===== config.mk =====
export PLATFORM = ihp-sg13g2
export DESIGN_NAME = id_ex_stage
export DESIGN_NICKNAME = d
export VERILOG_FILES = /design/src/rtl/id_ex_stage.sv
export SDC_FILE = /design/constraint.sdc
export NUM_CORES = 1
export LEC_CHECK = 0
export ABC_AREA = 1
export BUFFER_PORTS_ARGS = -buffer_cell sg13g2_buf_2
export CAP_MARGIN = 5
export CORE_ASPECT_RATIO = 1.25
export CORE_UTILIZATION = 47
export CTS_CLUSTER_DIAMETER = 80
export DETAILED_ROUTE_END_ITERATION = 7
export GPL_TIMING_DRIVEN = 0
export PLACE_DENSITY = 0.78
export SETUP_SLACK_MARGIN = 0.15
export SYNTH_ARGS = -nofsm -noshare
export SYNTH_HDL_FRONTEND = slang
export SYNTH_SLANG_ARGS = --single-unit

===== constraint.sdc =====
create_clock -name clk -period 1.5 [get_ports clk]
set_clock_uncertainty 0.2 [all_clocks]
set_input_delay 0.225 -clock clk [delete_from_list [all_inputs] [get_ports clk]]
set_output_delay 0.225 -clock clk [all_outputs]
set_load 0.02 [all_outputs]

===== src/rtl/id_ex_stage.sv =====
`default_nettype none
// ============================================================================
// Module   : id_ex_stage
// Purpose  : Decode-to-execute stage. Decodes a MIPS instruction into an ALU
//            opcode and operands, detects load-use hazards against the
//            instruction currently in E, and owns the ID/EX pipeline register
//            (stall, flush, bubble insertion).
// Ports    : clk, rst           - clock / synchronous active-high reset
//            validD, instrD, pcD - decode-side instruction and its PC
//            rsDataD, rtDataD    - forwarded register operands
//            stallE, flushE      - downstream hold / bubble requests
//            readyD              - decode may advance this cycle
//            loadUseStall        - combinational load-use hazard flag
//            validE .. pcE       - registered execute-stage contents
// Revision : 1.0 - initial release
// ============================================================================
module id_ex_stage #(
  parameter int WORD_W = 32,
  parameter int OP_W   = 4
) (
  input  logic              clk,
  input  logic              rst,
  input  logic              validD,
  input  logic [31:0]       instrD,
  input  logic [31:0]       pcD,
  input  logic [WORD_W-1:0] rsDataD,
  input  logic [WORD_W-1:0] rtDataD,
  input  logic              stallE,
  input  logic              flushE,
  output logic              readyD,
  output logic              loadUseStall,
  output logic              validE,
  output logic [OP_W-1:0]   aluOpE,
  output logic [WORD_W-1:0] SrcA,
  output logic [WORD_W-1:0] SrcB,
  output logic [WORD_W-1:0] storeDataE,
  output logic [4:0]        writeRegE,
  output logic              regWriteE,
  output logic              memReadE,
  output logic              memWriteE,
  output logic              illegalE,
  output logic [31:0]       pcE
);

  // ALU opcode encodings shared with the execute stage
  localparam logic [OP_W-1:0] ALU_AND      = OP_W'(0);
  localparam logic [OP_W-1:0] ALU_SUB      = OP_W'(1);
  localparam logic [OP_W-1:0] ALU_ADD      = OP_W'(2);
  localparam logic [OP_W-1:0] ALU_XOR      = OP_W'(3);
  localparam logic [OP_W-1:0] ALU_NOR      = OP_W'(4);
  localparam logic [OP_W-1:0] ALU_OR       = OP_W'(5);
  localparam logic [OP_W-1:0] ALU_EQB      = OP_W'(6);
  localparam logic [OP_W-1:0] ALU_SLT      = OP_W'(7);
  localparam logic [OP_W-1:0] ALU_SLTU     = OP_W'(8);
  localparam logic [OP_W-1:0] ALU_LS_LEFT  = OP_W'(9);
  localparam logic [OP_W-1:0] ALU_LS_RIGHT = OP_W'(10);
  localparam logic [OP_W-1:0] ALU_AS_RIGHT = OP_W'(11);

  // Instruction fields
  logic [5:0]  w_opcode;
  logic [4:0]  w_rs, w_rt, w_rd, w_shamt;
  logic [5:0]  w_funct;
  logic [15:0] w_imm;

  assign w_opcode = instrD[31:26];
  assign w_rs     = instrD[25:21];
  assign w_rt     = instrD[20:16];
  assign w_rd     = instrD[15:11];
  assign w_shamt  = instrD[10:6];
  assign w_funct  = instrD[5:0];
  assign w_imm    = instrD[15:0];

  logic [WORD_W-1:0] w_imm_sx, w_imm_zx, w_shamt_zx, w_imm_hi;
  assign w_imm_sx   = {{(WORD_W-16){w_imm[15]}}, w_imm};
  assign w_imm_zx   = {{(WORD_W-16){1'b0}}, w_imm};
  assign w_shamt_zx = {{(WORD_W-5){1'b0}}, w_shamt};
  assign w_imm_hi   = {w_imm, {(WORD_W-16){1'b0}}};

  // Decoded next-state contents of the E register
  logic [OP_W-1:0]   alu_op_d;
  logic [WORD_W-1:0] src_a_d, src_b_d;
  logic [4:0]        dest_d;
  logic              reg_write_d, mem_read_d, mem_write_d, illegal_d;
  logic              rs_used, rt_used;

  always_comb begin
    alu_op_d    = ALU_ADD;
    src_a_d     = rsDataD;
    src_b_d     = rtDataD;
    dest_d      = 5'd0;
    reg_write_d = 1'b0;
    mem_read_d  = 1'b0;
    mem_write_d = 1'b0;
    illegal_d   = 1'b0;
    rs_used     = 1'b1;
    rt_used     = 1'b0;

    if (w_opcode == 6'h00) begin
      rt_used     = 1'b1;
      dest_d      = w_rd;
      reg_write_d = 1'b1;
      case (w_funct)
        6'h20, 6'h21: alu_op_d = ALU_ADD;
        6'h22, 6'h23: alu_op_d = ALU_SUB;
        6'h24:        alu_op_d = ALU_AND;
        6'h25:        alu_op_d = ALU_OR;
        6'h26:        alu_op_d = ALU_XOR;
        6'h27:        alu_op_d = ALU_NOR;
        6'h2A:        alu_op_d = ALU_SLT;
        6'h2B:        alu_op_d = ALU_SLTU;
        // constant shifts take the amount from shamt and ignore rs
        6'h00: begin alu_op_d = ALU_LS_LEFT;  src_a_d = w_shamt_zx; rs_used = 1'b0; end
        6'h02: begin alu_op_d = ALU_LS_RIGHT; src_a_d = w_shamt_zx; rs_used = 1'b0; end
        6'h03: begin alu_op_d = ALU_AS_RIGHT; src_a_d = w_shamt_zx; rs_used = 1'b0; end
        6'h04:        alu_op_d = ALU_LS_LEFT;
        6'h06:        alu_op_d = ALU_LS_RIGHT;
        6'h07:        alu_op_d = ALU_AS_RIGHT;
        default: begin
          illegal_d   = 1'b1;
          reg_write_d = 1'b0;
          dest_d      = 5'd0;
        end
      endcase
    end else begin
      dest_d      = w_rt;
      reg_write_d = 1'b1;
      case (w_opcode)
        6'h08, 6'h09: begin alu_op_d = ALU_ADD;  src_b_d = w_imm_sx; end
        6'h0A:        begin alu_op_d = ALU_SLT;  src_b_d = w_imm_sx; end
        6'h0B:        begin alu_op_d = ALU_SLTU; src_b_d = w_imm_sx; end
        6'h0C:        begin alu_op_d = ALU_AND;  src_b_d = w_imm_zx; end
        6'h0D:        begin alu_op_d = ALU_OR;   src_b_d = w_imm_zx; end
        6'h0E:        begin alu_op_d = ALU_XOR;  src_b_d = w_imm_zx; end
        6'h0F: begin
          alu_op_d = ALU_EQB;
          src_a_d  = w_imm_hi;
          src_b_d  = '0;
          rs_used  = 1'b0;
        end
        6'h23: begin
          alu_op_d   = ALU_ADD;
          src_b_d    = w_imm_sx;
          mem_read_d = 1'b1;
        end
        6'h2B: begin
          alu_op_d    = ALU_ADD;
          src_b_d     = w_imm_sx;
          mem_write_d = 1'b1;
          reg_write_d = 1'b0;
          dest_d      = 5'd0;
          rt_used     = 1'b1;
        end
        default: begin
          illegal_d   = 1'b1;
          reg_write_d = 1'b0;
          dest_d      = 5'd0;
        end
      endcase
    end

    // writes to $0 are architecturally discarded
    if (dest_d == 5'd0) reg_write_d = 1'b0;
  end

  // E register
  logic              valid_q, reg_write_q, mem_read_q, mem_write_q, illegal_q;
  logic [OP_W-1:0]   alu_op_q;
  logic [WORD_W-1:0] src_a_q, src_b_q, store_q;
  logic [4:0]        dest_q;
  logic [31:0]       pc_q;

  // Hazard: the load in E produces a register the D instruction reads
  assign loadUseStall = validD & valid_q & mem_read_q & (dest_q != 5'd0) &
                        ((rs_used & (w_rs == dest_q)) | (rt_used & (w_rt == dest_q)));

  assign readyD = ~rst & ~stallE & ~loadUseStall;

  // Bubble whenever reset/flush, or when advancing without a consumable
  // instruction (hazard or empty D slot). A stall alone holds everything.
  logic w_bubble, w_load;
  assign w_bubble = rst | flushE | (~stallE & (loadUseStall | ~validD));
  assign w_load   = ~stallE;

  always_ff @(posedge clk) begin
    if (w_bubble) begin
      valid_q     <= 1'b0;
      alu_op_q    <= '0;
      src_a_q     <= '0;
      src_b_q     <= '0;
      store_q     <= '0;
      dest_q      <= 5'd0;
      reg_write_q <= 1'b0;
      mem_read_q  <= 1'b0;
      mem_write_q <= 1'b0;
      illegal_q   <= 1'b0;
      pc_q        <= 32'd0;
    end else if (w_load) begin
      valid_q     <= 1'b1;
      alu_op_q    <= alu_op_d;
      src_a_q     <= src_a_d;
      src_b_q     <= src_b_d;
      store_q     <= rtDataD;
      dest_q      <= dest_d;
      reg_write_q <= reg_write_d;
      mem_read_q  <= mem_read_d;
      mem_write_q <= mem_write_d;
      illegal_q   <= illegal_d;
      pc_q        <= pcD;
    end
  end

  assign validE     = valid_q;
  assign aluOpE     = alu_op_q;
  assign SrcA       = src_a_q;
  assign SrcB       = src_b_q;
  assign storeDataE = store_q;
  assign writeRegE  = dest_q;
  assign regWriteE  = reg_write_q;
  assign memReadE   = mem_read_q;
  assign memWriteE  = mem_write_q;
  assign illegalE   = illegal_q;
  assign pcE        = pc_q;

endmodule
`default_nettype wire


### Word level (Yosys, flattened, before mapping)

Index checks and enable logic that the tools add are counted.

* multiplexer cells: 26
* reductions and logical operators: 14
* bitwise logic cells: 17
* equality and inequality tests: 27

Operators with widths (count)
* two-way mux 32 bit: 4
* one-hot mux 32 bit (3 select lines): 1
* == test 6 bit (second input constant): 12
* == test 6 x 4 -> 1 bit (second input constant): 8
* one-hot mux 4 bit (10 select lines): 1
* one-hot mux 4 bit (6 select lines): 1
* == test 6 x 3 -> 1 bit (second input constant): 3
* OR reduction 16 bit: 1
* two-way mux 1 bit: 15
* two-way mux 5 bit: 3
* == test 6 x 2 -> 1 bit (second input constant): 2
* zero test 6 bit: 2
* == test 5 bit: 2
* OR reduction 10 bit: 1
* AND 1 bit: 9
* OR reduction 9 bit: 1
* OR reduction 2 bit: 4
* OR reduction 3 bit: 2
* OR reduction 6 bit: 1
* zero test 5 bit: 1
* nonzero test 5 bit: 1
* two-way mux 4 bit: 1
* inverter 1 bit: 4
* OR 1 bit: 4

* output and inout port bits: 144
* logic and storage cells: 95
* input port bits: 133
* register bits: 142

### Longest topological paths before layout

* word-level depth: 10
* mapped depth: 16
* depth with buffers taken out: 12

### Worst setup path before layout

Ideal clock, no wire load.

* kind: input to output
* from: in instrD[3]
* to: out readyD
* data arrival time: 1.139 ns
* data required time: 1.075 ns
* path slack: -0.064 ns
* cell stages on the path: 11
* buffers on the path: 2
* cells stage by stage: buf_8 -> nor2_2 -> nand2_2 -> nor2b_2 -> nand3_1 -> buf_4 -> nand3_1 -> nand2_2 -> nand2_2 -> inv_1 -> nor3_1

* longest elaborated chain between the ends: 9
* elaborated cells between the ends (all ways): 11
* those cells by class: 2 x eq/ne; 2 x mux; 5 x bitwise; 2 x reduce/logical

RTL lines
* start, declared: RTL line 24 `input logic [31:0] instrD,`
* == test 6 x 2 -> 1 bit or zero test 6 bit (tied branches): RTL line 102 `case (w_funct)`
* OR reduction 3 bit (no source line) *
* two-way mux 1 bit *: RTL line 102
* two-way mux 1 bit *: RTL line 98 `if (w_opcode == 6'h00) begin`
* AND 1 bit *: RTL line 174 `((rs_used & (w_rs == dest_q)) | (rt_used & (w_rt == dest_q)));`
* OR 1 bit *: RTL line 174
* AND 1 bit *: RTL line 173 `assign loadUseStall = validD & valid_q & mem_read_q & (dest_q != 5'd0) &`
* named net loadUseStall: RTL line 31 `output logic loadUseStall,`
* inverter 1 bit *: RTL line 176 `assign readyD = ~rst & ~stallE & ~loadUseStall;`
* AND 1 bit *: RTL line 176
* end, declared: RTL line 30 `output logic readyD,`

The timed path passes the listed nets; every way through them passes the cells marked *.

### Final worst setup path

* from: in stallE
* to: out readyD

* longest elaborated chain between the ends: 3

RTL lines
* start, declared: RTL line 28 `input logic stallE,`
* inverter 1 bit
* AND 1 bit (2 in series): RTL line 176

No other way between the ends.

==> flow_summary.json <==
{
  "drtIter0Drc": 693,
  "required_ns": 1.07,
  "slew_headroom_pct": 85.8,
  "yosysWarnings": 1,
  "fin_crit_ns": 1.76,
  "grt_pass1_vias": 8361,
  "drc": 0,
  "root_buffer": "buf_8",
  "syn_area_um2": 13600,
  "die_h_um": 225,
  "post_synth_most_frequent_cells": "142 x dfrbpq_1, 114 x nand2_1, 107 x o21ai_1",
  "area_growth_syn_to_layout_pct": 63.6,
  "leakagePower_nw": 638,
  "multi_input_area_um2": 5570,
  "syn_avg_cell_area_um2": 15.9,
  "place_congestion": 0.579,
  "fin_cells": 1525,
  "power_switching_mw": 2.12,
  "rows": 50,
  "clock-sinks": 142,
  "grtUsageTotal_pct": 14.0,
  "place_inst": 1324,
  "dieArea_um2": 42200,
  "cp_max_fo": 8,
  "rsz0062_at_grt": "yes",
  "htreeDepth": 5,
  "clk_pin_slew_ns": 0.03,
  "seq_area_um2": 6970,
  "portBuffers": 273,
  "wl_per_cell_um": 29.8,
  "cts_inserted_buffers": 49,
  "power_frac_clock_pct": 41.0,
  "synthTopCellsByArea": "dfrbpq_1 51%, o21ai_1 7.1%, nor2_2 6.3%",
  "grt_overflow": 0,
  "cts_buffer_depth": 3,
  "cts_hold_buf": 114,
  "grt_max_degree": 17,
  "worstMarginPinSlew_ns": 0.356,
  "hold_path.class": "primary input to flop",
  "finalMaxSlewViolations": 0,
  "seqPwrFrac_pct": 47.0,
  "power_density_nw_per_um2": 506,
  "setup_slack_ns": -0.256,
  "fmax_ghz": 0.570,
  "synth_flop_cell": "dfrbpq_1",
  "start_util_pct": 47.6,
  "cp-start-kind": "primary input",
  "setup.worst_path.class": "primary input to output port",
  "vias_per_cell": 5.60,
  "num_antenna_cells": 0,
  "cts_tree": "built",
  "synth-seq-cells": 142,
  "place_hpwl_um": 32000,
  "irDropWorstVdd_mv": 13.0,
  "grt_pass1_wl_um": 65600,
  "clk_latency_ns": 0.37,
  "first_pass_iters": 5,
  "swShare_pct": 18.8,
  "hold_viol": 0,
  "yosys.area.top_type": "dfrbpq_1",
  "arrival_ns": 1.33,
  "final_nets": 1646,
  "fin_tns_setup_ns": -28.23,
  "drive_gt1_share_pct": 32.3,
  "drt_wl_total_um": 45400,
  "antenna_found_initial": 0,
  "nFillCells": 1099,
  "drv_cap": 0,
  "power.internal_mw": 9.18,
  "core_um2": 28700,
  "violations": "fanout limit, setup timing",
  "antenna_left": 0,
  "die_w_um": 187,
  "num_io_pins": 277,
  "setup_viol": 144,
  "vias": 8540,
  "endpoint_kind": "output port",
  "status": "complete, but fails checks",
  "yosysTopAreaCellShare_pct": 51.0,
  "synth_cell_types": 30,
  "yosysMostFrequentCell": "dfrbpq_1",
  "fanout_violations": 1,
  "synth_cells": 856,
  "period_share_pct": 117,
  "taps": 0,
  "power_frac_comb_pct": 12.0,
  "yosysSeqAreaShare_pct": 51.0
}
[registers in the layout, summed over array words and instances, names as in the netlist]
register,cells
memWriteE,1
illegalE,1
storeDataE,32
writeRegE,5
regWriteE,1
pcE,32
SrcA,32
memReadE,1
validE,1
SrcB,32
aluOpE,4
[cells by family (layout without fill, tap and decap cells)]
group	count (synthesis)	after routing	share of synthesized area, %
compound gates	176	176	12.0
simple gates	419	419	27.4
other cells	1	142	0.0532
flops	142	142	51.0
buf+inv	108	636	8.40
xor+xnor	10	10	1.06
[repair_timing]
item | 4_1_cts | 5_1_grt
setup buffers | 17 | 7
gates resized for setup | 109 | 14
pin swaps | 4 | 2
hold endpoints to repair | 122 | 1
setup endpoints to repair | 144 | 144
[power groups by stage]
stage,Combinational [mW],Sequential (mW),Clock (mW)
after CTS,1.29,5.31,4.63
final,1.36,5.31,4.63
after detailed placement,0.955,5.35,0
after global routing,1.44,5.31,4.83
after floorplan,0.506,5.40,0
after global placement,0.894,5.34,0
[per-stage QoR]
| stage | util, % | instance area, um2 | worst slack [ns] | hold WS [ns] | power [mW] |
|---|---|---|---|---|---|
| after CTS | 77.2 | 22100 | -0.258 | -0.0319 | 11.2 |
| after global routing | 77.8 | 22300 | -0.359 | -0.0152 | 11.6 |
| after global placement | 59.9 | 17200 | -0.360 | 0.121 | 6.24 |
| after floorplan | - | 14700 | -0.0303 | 0.166 | 5.91 |
| final | 77.8 | 22300 | -0.256 | 0.000699 | 11.3 |
| after detailed placement | 61.2 | 17600 | -1.30 | 0.129 | 6.30 |
[worst paths after layout]
check / startpoint / end / slack (ns) / depth (start not counted)
worst max register to register: writeRegE[1] / storeDataE[0] / -0.23 / 16
worst min-delay path: instrD[15] / SrcB[15] / 0.0007 / 4
worst min register to register: storeDataE[9] / storeDataE[9] / 0.14 / 2
worst max-delay path: stallE / readyD / -0.26 / 9
[placed cells by master, fill, tap and decap left out, types with 3 or more instances in the layout]
cell,synthesis,routed
nand2_2,7,7
dfrbpq_2,0,5
nand2b_1,56,56
xor2_1,4,4
buf_1,35,77
buf_8,2,41
nor2b_2,5,14
a21oi_1,49,49
dlygate4sd3_1,0,114
xnor2_1,6,6
nor2_2,79,79
buf_4,8,5
o21ai_1,107,107
inv_1,47,60
nor2b_1,87,78
nand3_1,41,41
buf_16,9,52
nand2_1,114,114
nor3_1,4,3
nor2_1,21,21
tiehi,1,142
buf_2,5,284
dfrbpq_1,142,137
a22oi_1,17,17
[worst max-delay path: stages]
cell and delay (ns):
buf_1 0.12, buf_2 0.13, buf_4 0.13, buf_2 0.13, buf_4 0.15, buf_1 0.13
buf_4 0.15, nor3_2 0.05, buf_2 0.10
[layer usage]
metal	share of wire, %	routed length [um]	global-route usage (%)
Metal5	0.022	10	0
Metal4	10	4740	2.10
Metal3	37	16900	18.1
Metal2	52	23800	38.6
[final cells by class]
type / instances / share of cell area, %
multi-input combinational: 605 / 25.0
clock buffer: 49 / 6.74
clock inverter: 14 / 0.342
tie: 142 / 4.62
timing repair buffer: 465 / 26.0
inverter: 49 / 1.24
buffer: 59 / 4.85
sequential: 142 / 31.2
(Power assumes the default switching activity.)
